<file path="src/rtl/pipe_addsub_pkg.sv">
`default_nettype none
// ============================================================================
//  Module      : pipe_addsub_pkg
//  Description : Shared constants for the pipelined adder/subtractor.
//                OP_ADD / OP_SUB opcode encodings and default geometry.
//  Ports       : none (package)
//  Revision    : 1.0 - initial release
// ============================================================================
package pipe_addsub_pkg;

  typedef enum logic {
    OP_ADD = 1'b0,
    OP_SUB = 1'b1
  } op_e;

  localparam int DEFAULT_WIDTH  = 32;
  localparam int DEFAULT_STAGES = 4;

endpackage : pipe_addsub_pkg
`default_nettype wire

</file>
<file path="src/rtl/pipe_addsub_chunk.sv">
`default_nettype none
// ============================================================================
//  Module      : addsub_chunk
//  Description : CW-bit ripple adder slice used by each pipeline stage.
//  Ports       : a, b  - CW-bit operands (b already inverted for subtract)
//                cin   - carry into the slice
//                sum   - CW-bit slice result
//                cout  - carry out of the slice MSB
//  Revision    : 1.0 - initial release
// ============================================================================
module addsub_chunk #(
  parameter int CW = 8
) (
  input  logic [CW-1:0] a,
  input  logic [CW-1:0] b,
  input  logic          cin,
  output logic [CW-1:0] sum,
  output logic          cout
);

  assign {cout, sum} = {1'b0, a} + {1'b0, b} + {{CW{1'b0}}, cin};

endmodule : addsub_chunk
`default_nettype wire

</file>
<file path="src/rtl/pipe_addsub.sv">
`default_nettype none
// ============================================================================
//  Module      : pipe_addsub
//  Description : Carry-pipelined WIDTH-bit adder/subtractor. The operation is
//                cut into STAGES slices of CW = WIDTH/STAGES bits; slice k is
//                added in stage k with the carry registered by stage k-1.
//                Valid/ready handshake on both sides, whole pipe stalls
//                together when the output is held.
//  Ports       : clk, rst_n           - clock, synchronous active-low reset
//                in_valid / in_ready  - input handshake
//                op, cin, a, b        - opcode (0 add, 1 sub), carry-in, operands
//                out_valid/out_ready  - output handshake
//                sum, cout, ovf, zero - result and flags
//  Revision    : 1.0 - initial release
// ============================================================================
module pipe_addsub
  import pipe_addsub_pkg::*;
#(
  parameter int WIDTH  = DEFAULT_WIDTH,
  parameter int STAGES = DEFAULT_STAGES
) (
  input  logic             clk,
  input  logic             rst_n,
  input  logic             in_valid,
  output logic             in_ready,
  input  logic             op,
  input  logic             cin,
  input  logic [WIDTH-1:0] a,
  input  logic [WIDTH-1:0] b,
  output logic             out_valid,
  input  logic             out_ready,
  output logic [WIDTH-1:0] sum,
  output logic             cout,
  output logic             ovf,
  output logic             zero
);

  // Guarded so a bad STAGES value reports the error below instead of
  // tripping a divide-by-zero first.
  localparam int c_CW   = (STAGES >= 1) ? (WIDTH / STAGES) : 1;
  localparam int c_LAST = (STAGES >= 1) ? (STAGES - 1) : 0;

  if (STAGES < 1 || (WIDTH % STAGES) != 0) begin : g_bad_params
    $error("pipe_addsub: WIDTH must be divisible by STAGES and STAGES >= 1");
  end

  // Whole pipeline moves as one; it only freezes when a result is waiting.
  logic w_advance;
  assign w_advance = !out_valid || out_ready;
  assign in_ready  = w_advance;

  // Stage inputs (w_*_in) and registered stage state (r_*). Operands travel
  // at full width; only the slice owned by a stage is consumed there. The
  // partial sum carries finished low slices; bits at and above the current
  // slice are still zero when a stage sees it.
  logic [WIDTH-1:0] w_a_in  [STAGES];
  logic [WIDTH-1:0] w_b_in  [STAGES];
  logic [WIDTH-1:0] w_s_in  [STAGES];
  logic             w_c_in  [STAGES];
  logic             w_v_in  [STAGES];
  logic [c_CW-1:0]  w_chunk [STAGES];
  logic             w_cout  [STAGES];
  logic [WIDTH-1:0] w_s_nxt [STAGES];

  logic [WIDTH-1:0] r_a [STAGES];
  logic [WIDTH-1:0] r_b [STAGES];
  logic [WIDTH-1:0] r_s [STAGES];
  logic             r_c [STAGES];
  logic             r_v [STAGES];
  logic             r_ovf;
  logic             r_zero;

  for (genvar k = 0; k < STAGES; k++) begin : g_stage
    if (k == 0) begin : g_first
      // Subtract is a + ~b + 1: invert b once here and force the carry-in.
      assign w_a_in[k] = a;
      assign w_b_in[k] = (op == OP_SUB) ? ~b : b;
      assign w_c_in[k] = (op == OP_SUB) ? 1'b1 : cin;
      assign w_s_in[k] = '0;
      assign w_v_in[k] = in_valid;
    end else begin : g_rest
      assign w_a_in[k] = r_a[k-1];
      assign w_b_in[k] = r_b[k-1];
      assign w_c_in[k] = r_c[k-1];
      assign w_s_in[k] = r_s[k-1];
      assign w_v_in[k] = r_v[k-1];
    end

    addsub_chunk #(
      .CW   (c_CW)
    ) u_chunk (
      .a    (w_a_in[k][k*c_CW +: c_CW]),
      .b    (w_b_in[k][k*c_CW +: c_CW]),
      .cin  (w_c_in[k]),
      .sum  (w_chunk[k]),
      .cout (w_cout[k])
    );

    assign w_s_nxt[k] = w_s_in[k] | (WIDTH'(w_chunk[k]) << (k * c_CW));

    always_ff @(posedge clk) begin
      if (!rst_n) begin
        r_v[k] <= 1'b0;
        r_s[k] <= '0;
        r_c[k] <= 1'b0;
      end else if (w_advance) begin
        r_v[k] <= w_v_in[k];
        r_a[k] <= w_a_in[k];
        r_b[k] <= w_b_in[k];
        r_s[k] <= w_s_nxt[k];
        r_c[k] <= w_cout[k];
      end
    end
  end

  // Flags come from the complete sum leaving the last slice, so they are
  // registered in the same edge as the final sum.
  logic w_ovf_nxt;
  logic w_zero_nxt;
  assign w_ovf_nxt  = (w_a_in[c_LAST][WIDTH-1] == w_b_in[c_LAST][WIDTH-1]) &&
                      (w_s_nxt[c_LAST][WIDTH-1] != w_a_in[c_LAST][WIDTH-1]);
  assign w_zero_nxt = (w_s_nxt[c_LAST] == '0);

  always_ff @(posedge clk) begin
    if (!rst_n) begin
      r_ovf  <= 1'b0;
      r_zero <= 1'b0;
    end else if (w_advance) begin
      r_ovf  <= w_ovf_nxt;
      r_zero <= w_zero_nxt;
    end
  end

  assign out_valid = r_v[c_LAST];
  assign sum       = r_s[c_LAST];
  assign cout      = r_c[c_LAST];
  assign ovf       = r_ovf;
  assign zero      = r_zero;

endmodule : pipe_addsub
`default_nettype wire

</file>
<file path="config.mk">
export PLATFORM = asap7
export DESIGN_NAME = pipe_addsub
export DESIGN_NICKNAME = d
export VERILOG_FILES = /design/src/rtl/pipe_addsub_pkg.sv /design/src/rtl/pipe_addsub_chunk.sv /design/src/rtl/pipe_addsub.sv
export SDC_FILE = /design/constraint.sdc
export NUM_CORES = 1
export LEC_CHECK = 0
export BUFFER_PORTS_ARGS = -buffer_cell BUFx2_ASAP7_75t_R
export CAP_MARGIN = 10
export CORE_MARGIN = 0.5
export CORE_UTILIZATION = 40
export CORNER = TC
export DETAILED_ROUTE_END_ITERATION = 10
export GPL_TIMING_DRIVEN = 1
export SLEW_MARGIN = 20
export SYNTH_ARGS = -nofsm -noshare
export SYNTH_HDL_FRONTEND = slang
export SYNTH_SLANG_ARGS = --single-unit
</file>
<file path="constraint.sdc">
# times in ps, capacitances in fF
create_clock -name clk -period 1315 [get_ports clk]
set_clock_uncertainty 20 [all_clocks]
set_input_delay 131.5 -clock clk [delete_from_list [all_inputs] [get_ports clk]]
set_output_delay 131.5 -clock clk [all_outputs]
set_load 5 [all_outputs]
</file>
# Yosys cells after proc, flatten, opt, wreduce, memory -nomap -nowiden
# Memories as Yosys holds them, arrays and structs flattened.
# Cells that the tools add are included.
# classes
add_sub_neg	8
mux	18
n_eq_ne	2
reduce_logical	4
bitwise	16
# ops
operator	count
two-way mux 32 bit	5
adder 8 x 8 -> 9 bit	4
adder 9 x 1 -> 9 bit	4
logical NOT 32 bit	1
NOT 32 bit	1
bitwise OR 32 x 16 -> 32 bit	1
bitwise OR 32 x 24 -> 32 bit	1
bitwise OR 32 bit	1
two-way mux 1 bit	13
bitwise OR 1 bit	12
== test 1 bit	1
logical AND 1 bit	1
logical NOT 1 bit	1
logical OR 1 bit	1
inequality test 1 bit	1
# word_totals
output_inout_bits	37
inputBits	70
regBits	2
ram_bits	392
n_memories	5
word_cells	55
# memory_table
memory	words	width	read_ports	rd_clocked_by_memory_dff	write_ports	line	source
r_a	4	32	3	0	4	pipe_addsub.sv:65	logic [WIDTH-1:0] r_a [STAGES];
r_b	4	32	3	0	4	pipe_addsub.sv:66	logic [WIDTH-1:0] r_b [STAGES];
r_s	4	32	4	0	4	pipe_addsub.sv:67	logic [WIDTH-1:0] r_s [STAGES];
r_c	4	1	4	0	4	pipe_addsub.sv:68	logic r_c [STAGES];
r_v	4	1	4	0	4	pipe_addsub.sv:69	logic r_v [STAGES];

# Longest topological paths before layout
# Gate-level depths: netlist of run 1.
# An unclocked memory read counts as a cell.
# logic_depth
word_depth	7
ltp_mapped	14
ltp_nobuf	11

# Modules after synthesis
# Synthesis of run 1 repeated with hierarchy kept, for this count alone.
# hier_totals
hier_cells	970
area_unflattened_um2	130.024
# modules_own_cells
module	area_per_inst_um2	n_inst	seq_area_each_um2	cells_each
pipe_addsub	107.513	1	54.238	786
addsub_chunk	5.628	4	0.000	46

# Worst setup path before layout of run 1
# OpenSTA, ideal clock, no wires.
# synth_path
path_type	input to register
startpoint	in op
endpoint	mem r_c[0]
n_path_buf	3
slack_ps	718.8
setup_ps	6.3
stages	14
required_ps	1288.7
arrival_time_ps	569.9
cell_sequence	BUFx3 > BUFx2 > BUFx2 > XNOR2x2 > FAx1 > FAx1 > INVx1 > AND2x2 > MAJx2 > OA33x2 > OA22x2 > OA21x2 > OA211x2 > AO32x1
# synth_rtl
item	line	source
start: declaration	pipe_addsub.sv:26	input logic op,
end: declaration	pipe_addsub.sv:68	

==> results.sh, run 1 <==
export IMPL_status="finished clean"
export IMPL_drc=0
export IMPL_period_needed_ps=539
export IMPL_synth_main_ff_cell="DFFHQNx1"
export IMPL_track_usage_pct=7.08
export IMPL_ant_nets=0
export IMPL_cts_resized=0
export IMPL_clkPwrFrac_pct=27.5
export IMPL_die_area_sq_um=350
export IMPL_async_reset_ff_share_pct=0
export IMPL_gp_congestion=0.527
export IMPL_viasPerCell=6.58
export IMPL_cp_required_ps=1367
export IMPL_post_cts_setup_buffers=0
export IMPL_final_setup_viol_count=0
export IMPL_n_fill_cell=1534
export IMPL_ios=107
export IMPL_yosysUniqueCellTypes=31
export IMPL_cts_tree="done"
export IMPL_final_max_slew_viol_count=0
export IMPL_row_count=65
export IMPL_worstPathMaxFanout=43
export IMPL_p_seq_share_pct=46.5
export IMPL_overflow=0
export IMPL_syn_nets=981
export IMPL_die_height_um=18.7
export IMPL_clock_latency_ps=88
export IMPL_route_m3_wl_um=933
export IMPL_drt_pre_antenna_iters=4
export IMPL_start_util_pct=40.5
export IMPL_final_nets=1053
export IMPL_grt_setup_unrepaired="no"
export IMPL_cp_start_kind="input pin"
export IMPL_worstSetupPathType="input pin to flop"
export IMPL_drt_total_wl_mm=1.98
export IMPL_num_vias=7339
export IMPL_tns_ps=0
export IMPL_yosys_warnings=1
export IMPL_p_leak_nw=114
export IMPL_wl_m4_um=95
export IMPL_clk_pin_slew_ps=22
export IMPL_cp_end_kind="flop"
export IMPL_yosysSeqAreaShare_pct=43.3
export IMPL_cap_viol_max_count=0
export IMPL_wl_per_cell_um=1.78
export IMPL_netlist_area_sq_um=125
export IMPL_cp_arrival_ps=592
export IMPL_yosys_area_top_type="DFFHQNx1"
export IMPL_drive_gt1_share_pct=41.2
export IMPL_grt_first_pass_wirelength_mm=3.18
export IMPL_worst_slew_pin_slew_ps=238
export IMPL_fmax_mhz=1850
export IMPL_p_comb_share_pct=26.0
export IMPL_clock_path_buffers=2
export IMPL_hold_class="flop to flop"
export IMPL_synth_area_leaders="DFFHQNx1, OA211x2, NAND2x1"
export IMPL_finalHoldViolCount=0
export IMPL_p_int_uw=341
export IMPL_cts_root_buf="BUFx4"
export IMPL_fp_dieW_um=18.7
export IMPL_io_buffers=106
export IMPL_h_tree_depth=4
export IMPL_core_area_sq_um=309
export IMPL_syn2layout_area_growth_pct=11.3
export IMPL_numClockSinks=186
export IMPL_n_antenna_cell=0
export IMPL_finalNonFillerCells=1116
export IMPL_syn_inst=901
export IMPL_fin_crit_sh_pct=41.0
export IMPL_sw_frac_of_total_pct=30.2
export IMPL_drt_iter0_drc=199
export IMPL_slew_headroom_pct=25.5
export IMPL_cts_buffers_inserted=17
export IMPL_whs_ps=31.7
export IMPL_post_dp_hpwl_mm=1.33
export IMPL_ys_ff_latch=186
export IMPL_p_switching_uw=147
export IMPL_vdd_ir_drop_max_mv=1.09
export IMPL_grt_max_degree=94
export IMPL_synthDominantCellAreaShare_pct=43.3
export IMPL_placedCellCount=1083
export IMPL_p_per_area_nw_per_um2=3510
export IMPL_wl_m2_um=900
export IMPL_grt_pass1_vias=6714
export IMPL_holdBufCountCts=0
export IMPL_avgSynthCellArea_sq_um=0.139
[final timing paths]
check / slack [ps] / start / to / cells after the start
setup / recovery: 776 / op / r_c[0] / 12
hold / removal: 32 / r_b[1][27] / r_b[1][27] / 1
setup reg to reg: 878 / r_c[2] / zero / 10
hold reg to reg: 32 / r_b[1][27] / r_b[1][27] / 1
[logic make-up after synthesis]
kind of cell | after synthesis | synth area share (%)
xor+xnor | 73 | 9.36
simple gates | 222 | 15.7
flops | 186 | 43.3
fa+ha+maj | 42 | 4.98
buf+inv | 154 | 6.80
compound gates | 224 | 19.9
[area by class of cell]
| cell class | count | area (sq um) | area share, % |
|---|---|---|---|
| Tap cell | 130 | 3.79 | 2.72 |
| Sequential cell | 186 | 54.2 | 38.9 |
| Timing Repair Buffer | 112 | 8.68 | 6.22 |
| Clock buffer | 18 | 3.57 | 2.56 |
| Inverter | 95 | 4.24 | 3.04 |
| Clock inverter | 14 | 2.43 | 1.75 |
| Multi-Input combinational cell | 561 | 62.5 | 44.8 |
[layout by cell type (no fill, tap or decap), drive strengths merged, types with 2 or more instances in the layout]
| cell type | n |
|---|---|
| AND2 | 15 |
| OR4 | 4 |
| INV | 105 |
| CKINVDC | 4 |
| AO221 | 2 |
| DFFHQN | 186 |
| OR2 | 5 |
| BUF | 130 |
| AND3 | 47 |
| NAND2 | 105 |
| NOR2 | 35 |
| OR3 | 3 |
| XOR2 | 40 |
| OA21 | 50 |
| OAI21 | 2 |
| AOI21 | 39 |
| FA | 10 |
| OA211 | 81 |
| AO21 | 36 |
| OA22 | 3 |
| OAI22 | 6 |
| XNOR2 | 33 |
| AND4 | 6 |
| MAJ | 32 |
| AND5 | 2 |
| AOI211 | 2 |
[worst max-delay path, cell delays in order]
cell,delay [ps]
BUFx2,90
XNOR2x2,51
FAx1,38
FAx1,44
INVx1,19
AND2x2,24
MAJx2,31
OA33x2,36
OA22x2,33
OA21x2,25
OA211x2,35
AO32x1,31
[synth_stat cells, drive strengths merged, types with 4 or more instances]
cell,instances
DFFHQN,186
OA21,50
NOR2,35
FA,10
AND4,6
OA211,81
OR2,5
AND3,47
BUF,59
NAND2,105
INV,95
AOI21,39
AND2,15
OAI22,6
OR4,4
MAJ,32
AO21,36
XOR2,40
XNOR2,33
[state kept, by name (all words and copies together) (netlist names)]
| name | count |
|---|---|
| r_v | 4 |
| r_b | 48 |
| r_a | 48 |
| ovf | 1 |
| zero | 1 |
| r_c | 4 |
| r_s | 80 |
[power groups by stage]
stage | combinational [mW] | sequential, mW | clock (mW)
finish | 0.127 | 0.227 | 0.134
global route | 0.134 | 0.229 | 0.142
CTS | 0.128 | 0.228 | 0.136
detailed placement | 0.128 | 0.234 | 0
global placement | 0.127 | 0.234 | 0
floorplan | 0.111 | 0.231 | 0
[routing by layer]
layer  vias to the layer above  GRT usage, %  share of wire [%]
M7                           -             0                  0
M1                        3118             -                  -
M5                           0          1.85                2.6
M4                          72          1.79                4.8
M6                           0             0                  0
M3                         209          13.4                 47
M2                        3940          17.7                 45
[through the flow]
step / util, % / setup WS (ps) / power (mW) / cell area (sq um)
2_1_floorplan: - / 719 / 0.342 / 125
3_3_place_gp: 43.1 / 694 / 0.361 / 133
3_5_place_dp: 43.1 / 691 / 0.361 / 133
4_1_cts: 45.0 / 774 / 0.492 / 139
5_1_grt: 45.1 / 765 / 0.504 / 139
6_report: 45.1 / 776 / 0.489 / 139
(Power assumes the default switching activity.)
==> run 2: changes to the inputs <==
- clock period: 1315 -> 545 ps (I/O delays scaled with it)
==> run 2 against run 1 <==
Flip-flop and latch count unchanged. Routed wire length up 4.2%. Global-route usage up 0.29 points. Critical path depth down 8. Non-clock buffer count up 97. Utilization up 2.2 points. Sequential power up 140%. First-iteration DRC count down 12%. Combinational power rose to 2.5 times the previous value. Critical path type is now flop to primary output. Critical endpoint is now in_ready. Highest routed layer unchanged.
==> results.sh, run 2 (same netlist as run 1, synthesis figures left out) <==
export IMPL_worstReg2RegStart="r_c[2]"
export IMPL_drt_iter0_drc=175
export IMPL_finalHoldViolCount=0
export IMPL_cap_viol_max_count=0
export IMPL_post_dp_hpwl_mm=1.36
export IMPL_cp_start_kind="flop"
export IMPL_drc=0
export IMPL_fin_crit_sh_pct=77.6
export IMPL_drive_gt1_share_pct=46.4
export IMPL_gp_congestion=0.532
export IMPL_reg_largest_list="r_s (80), r_a (48), r_b (48)"
export IMPL_p_leak_nw=121
export IMPL_r2r_end="zero"
export IMPL_h_tree_depth=4
export IMPL_worstSetupPathType="flop to primary output"
export IMPL_final_setup_viol_count=0
export IMPL_num_vias=7843
export IMPL_core_area_sq_um=309
export IMPL_drt_total_wl_mm=2.07
export IMPL_clock_path_buffers=2
export IMPL_io_buffers=106
export IMPL_cts_root_buf="BUFx4"
export IMPL_die_height_um=18.7
export IMPL_start_util_pct=40.5
export IMPL_cts_buffers_inserted=17
export IMPL_mostFrequentLayoutCell="BUFx2"
export IMPL_track_usage_pct=7.38
export IMPL_vdd_ir_drop_max_mv=2.46
export IMPL_worst_slew_pin_slew_ps=239
export IMPL_cts_resized=0
export IMPL_numClockSinks=186
export IMPL_hold_depth=4
export IMPL_reg2reg_slack_ps=132
export IMPL_placed_area_sq_um=134
export IMPL_finalInstanceArea_sq_um=146
export IMPL_whs_ps=4.38
export IMPL_most_common_layout_cells="BUFx2, DFFHQNx1, NAND2x1, INVx1, OA211x2"
export IMPL_viasPerCell=6.47
export IMPL_top_register="r_s"
export IMPL_final_max_slew_viol_count=0
export IMPL_tns_ps=0
export IMPL_final_nets=1150
export IMPL_worstPathMaxFanout=50
export IMPL_post_cts_setup_buffers=0
export IMPL_grt_max_degree=129
export IMPL_die_area_sq_um=350
export IMPL_clock_latency_ps=87
export IMPL_cp_required_ps=471
export IMPL_fp_dieW_um=18.7
export IMPL_period_needed_ps=423
export IMPL_p_per_area_nw_per_um2=8250
export IMPL_cts_tree="done"
export IMPL_drt_pre_antenna_iters=4
export IMPL_ios=107
export IMPL_grt_setup_unrepaired="no"
export IMPL_n_antenna_cell=0
export IMPL_fmax_mhz=2370
export IMPL_holdBufCountCts=88
export IMPL_syn2layout_area_growth_pct=16.8
export IMPL_hold_start="a[9]"
export IMPL_slew_headroom_pct=25.4
export IMPL_grt_pass1_vias=7133
export IMPL_ant_nets=0
export IMPL_largest_reg_flops=80
export IMPL_rr_worst_depth=10
export IMPL_hold_path_end="r_a[0][9]"
export IMPL_cp_arrival_ps=348
export IMPL_overflow=0
export IMPL_hold_class="input pin to flop"
export IMPL_status="finished clean"
export IMPL_row_count=65
export IMPL_grt_first_pass_wirelength_mm=3.32
export IMPL_clk_pin_slew_ps=18
export IMPL_wl_per_cell_um=1.70
export IMPL_cp_end_kind="primary output"
[run 2: cell count changes in the layout (fill, tap and decap cells not counted), sizes merged]
cell     previous run  this run
BUF               130       228
CKINVDC             4         2
INV               105       106
[run 2: worst max path at each step]
stage	endpoint	startpoint	slack, ps
3_5_place_dp	r_c[0]	op	93
2_1_floorplan	r_c[0]	op	26
3_3_place_gp	r_c[0]	op	96
5_1_grt	in_ready	r_v[3]	102
6_report	in_ready	r_v[3]	122
4_1_cts	in_ready	r_v[3]	118
[run 2: per-stage QoR]
step | setup slack [ps] | util (%) | power, mW | std cells
4_1_cts | 118 | 47.2 | 1.22 | 1207
6_report | 122 | 47.3 | 1.21 | 1213
2_1_floorplan | 25.8 | - | 0.824 | 901
5_1_grt | 102 | 47.3 | 1.24 | 1213
3_3_place_gp | 95.7 | 43.2 | 0.872 | 1087
3_5_place_dp | 93.1 | 43.2 | 0.873 | 1087
[run 2: routing by layer]
layer | vias to the layer above | track usage (%) | wire length (um)
M7 | - | 0 | 0
M5 | 0 | 1.66 | 46
M3 | 220 | 14.7 | 997
M6 | 0 | 0 | 0
M4 | 69 | 1.81 | 95
M2 | 4241 | 17.7 | 925
M1 | 3313 | - | -
[run 2: area by class of cell]
| cell class | count | area, sq um |
|---|---|---|
| fill | 1560 | 163 |
| multi-input combinational | 561 | 62.5 |
| sequential | 186 | 54.2 |
| timing repair buffer | 209 | 15.6 |
| inverter | 95 | 4.24 |
| clock buffer | 19 | 3.92 |
| tap | 130 | 3.79 |
| clock inverter | 13 | 1.94 |
[run 2: worst max-delay path: stages, from the launching register on]
cell and delay [ps]:
DFFHQNx1 57, NOR2x1 25, INVx4 34, BUFx3 78
BUFx2 51
[run 2: report_power, final]
group          switching [mW]  leakage (nW)  total (mW)  internal (mW)
logic                   0.138          71.5       0.320          0.182
registers              0.0520          42.2       0.549          0.497
clock network           0.171          7.85       0.338          0.167
==> run 3: changes to the inputs <==
- clock period: 545 -> 400 ps (I/O delays scaled with it)
==> run 3 against run 2 <==
Register-to-register slack lost 120 ps. Utilization rose by 1.9 points. Flip-flop and latch count unchanged. Power up 39%. Sequential share of layout area fell by 1.4 points. First-iteration DRC count rose by 23%.
==> results.sh, run 3 (same netlist as run 1, synthesis figures left out) <==
export IMPL_worstSetupPathType="flop to flop"
export IMPL_placed_area_sq_um=134
export IMPL_die_area_sq_um=350
export IMPL_grt_first_pass_wirelength_mm=3.45
export IMPL_p_switching_uw=525
export IMPL_clk_pin_slew_ps=19
export IMPL_cts_tree="done"
export IMPL_m3_usage_pct=13.3
export IMPL_drt_pre_antenna_iters=4
export IMPL_p_leak_nw=126
export IMPL_fin_util_pct=49.2
export IMPL_grt_pass1_vias=7195
export IMPL_whs_ps=4.55
export IMPL_p_seq_share_pct=44.7
export IMPL_grt_setup_unrepaired="yes"
export IMPL_finalInstanceArea_sq_um=152
export IMPL_fp_dieW_um=18.7
export IMPL_start_util_pct=40.5
export IMPL_final_max_slew_viol_count=0
export IMPL_cp_arrival_ps=439
export IMPL_viasPerCell=6.43
export IMPL_status="finished clean"
export IMPL_rr_worst_depth=11
export IMPL_grt_busiest_layer="M2"
export IMPL_hold_start="a[28]"
export IMPL_cp_start_kind="flop"
export IMPL_setup_ws_ps=12.5
export IMPL_cp_end_kind="flop"
export IMPL_cp_startpoint="r_c[2]"
export IMPL_sw_frac_of_total_pct=31.3
export IMPL_finalHoldViolCount=0
export IMPL_clock_path_buffers=2
export IMPL_mostFrequentLayoutCell="BUFx2"
export IMPL_endpoint="zero"
export IMPL_ios=107
export IMPL_cp_required_ps=452
export IMPL_finalNonFillerCells=1270
export IMPL_r2r_end="zero"
export IMPL_p_per_area_nw_per_um2=11000
export IMPL_period_needed_ps=388
export IMPL_cts_buffers_inserted=17
export IMPL_final_nets=1207
export IMPL_num_vias=8161
export IMPL_p_int_mw=1.15
export IMPL_fin_crit_sh_pct=96.9
export IMPL_grt_use_m2_pct=20.6
export IMPL_core_area_sq_um=309
export IMPL_overflow=0
export IMPL_reg_largest_list="r_s (80), r_a (48), r_b (48)"
export IMPL_die_height_um=18.7
export IMPL_post_dp_hpwl_mm=1.45
export IMPL_cts_root_buf="BUFx4"
export IMPL_ant_nets=0
export IMPL_hold_class="input pin to flop"
export IMPL_worstReg2RegStart="r_c[2]"
export IMPL_worstPathMaxFanout=2
export IMPL_drt_iter0_drc=216
export IMPL_h_tree_depth=4
export IMPL_syn2layout_area_growth_pct=21.5
export IMPL_tns_ps=0
export IMPL_worst_slew_pin_slew_ps=200
export IMPL_drive_gt1_share_pct=49.2
export IMPL_power_total_mw=1.67
export IMPL_cap_viol_max_count=0
export IMPL_row_count=65
export IMPL_m4_usage_pct=2.01
export IMPL_final_setup_viol_count=0
export IMPL_fmax_mhz=2580
export IMPL_largest_reg_flops=80
export IMPL_n_antenna_cell=0
export IMPL_numClockSinks=186
export IMPL_placedCellCount=1093
export IMPL_most_common_layout_cells="BUFx2, DFFHQNx1, NAND2x1, INVx1, OA211x2"
export IMPL_clkPwrFrac_pct=28.1
export IMPL_drc=0
export IMPL_top_register="r_s"
export IMPL_p_comb_share_pct=27.2
export IMPL_slew_headroom_pct=37.5
export IMPL_grt_max_degree=87
export IMPL_io_buffers=106
export IMPL_clock_latency_ps=86
export IMPL_track_usage_pct=7.62
export IMPL_drt_total_wl_mm=2.15
export IMPL_vdd_ir_drop_max_mv=3.78
export IMPL_wl_per_cell_um=1.70
export IMPL_reg2reg_slack_ps=12
export IMPL_dp_slack_ps=-13.3
export IMPL_gp_congestion=0.539
[run 3: worst min path at each step]
stage,to,cells after the start
6_report,r_a[0][28],5
5_1_grt,r_a[0][14],5
4_1_cts,r_a[0][16],5
3_5_place_dp,r_s[1][13],1
3_3_place_gp,r_s[1][13],1
2_1_floorplan,r_a[0][21],1
[run 3: power by group through the flow]
| stage | logic, mW | clock network [mW] | registers [mW] |
|---|---|---|---|
| after global placement | 0.423 | 0 | 0.770 |
| after CTS | 0.451 | 0.477 | 0.749 |
| after global routing | 0.479 | 0.495 | 0.754 |
| after detailed placement | 0.425 | 0 | 0.769 |
| after floorplan | 0.366 | 0 | 0.758 |
| final | 0.456 | 0.471 | 0.748 |
[run 3: area by class of cell]
class	count	area, sq um
Timing Repair Buffer	266	20.0
Fill cell	1546	157
Clock inverter	15	3.98
Sequential cell	186	54.2
Clock buffer	17	3.37
Multi-Input combinational cell	561	62.5
Tap cell	130	3.79
Inverter	95	4.26
[run 3: layer usage]
layer | wire length [um] | up-vias
M1 | - | 3425
M2 | 1060 | 4370
M3 | 945 | 298
M4 | 112 | 68
M5 | 39 | 0
M6 | 0 | 0
M7 | 0 | -
[run 3: critical path, cell delays in order, from the launching register on]
cell and delay, ps:
DFFHQNx1 59, INVx2 13, FAx1 30, INVx1 21, FAx1 35, MAJx2 33, MAJx2 26, MAJx2 25
MAJx2 27, XNOR2x2 38, OR4x1 36, OAI21x1 9
[run 3: timing repair]
| item | in CTS | in global routing |
|---|---|---|
| hold endpoints to repair | 61 | 12 |
| hold buffers | 129 | 12 |
| endpoints found under the setup margin | 0 | 5 |
| gates resized for setup | 0 | 2 |
| setup buffers | 0 | 4 |
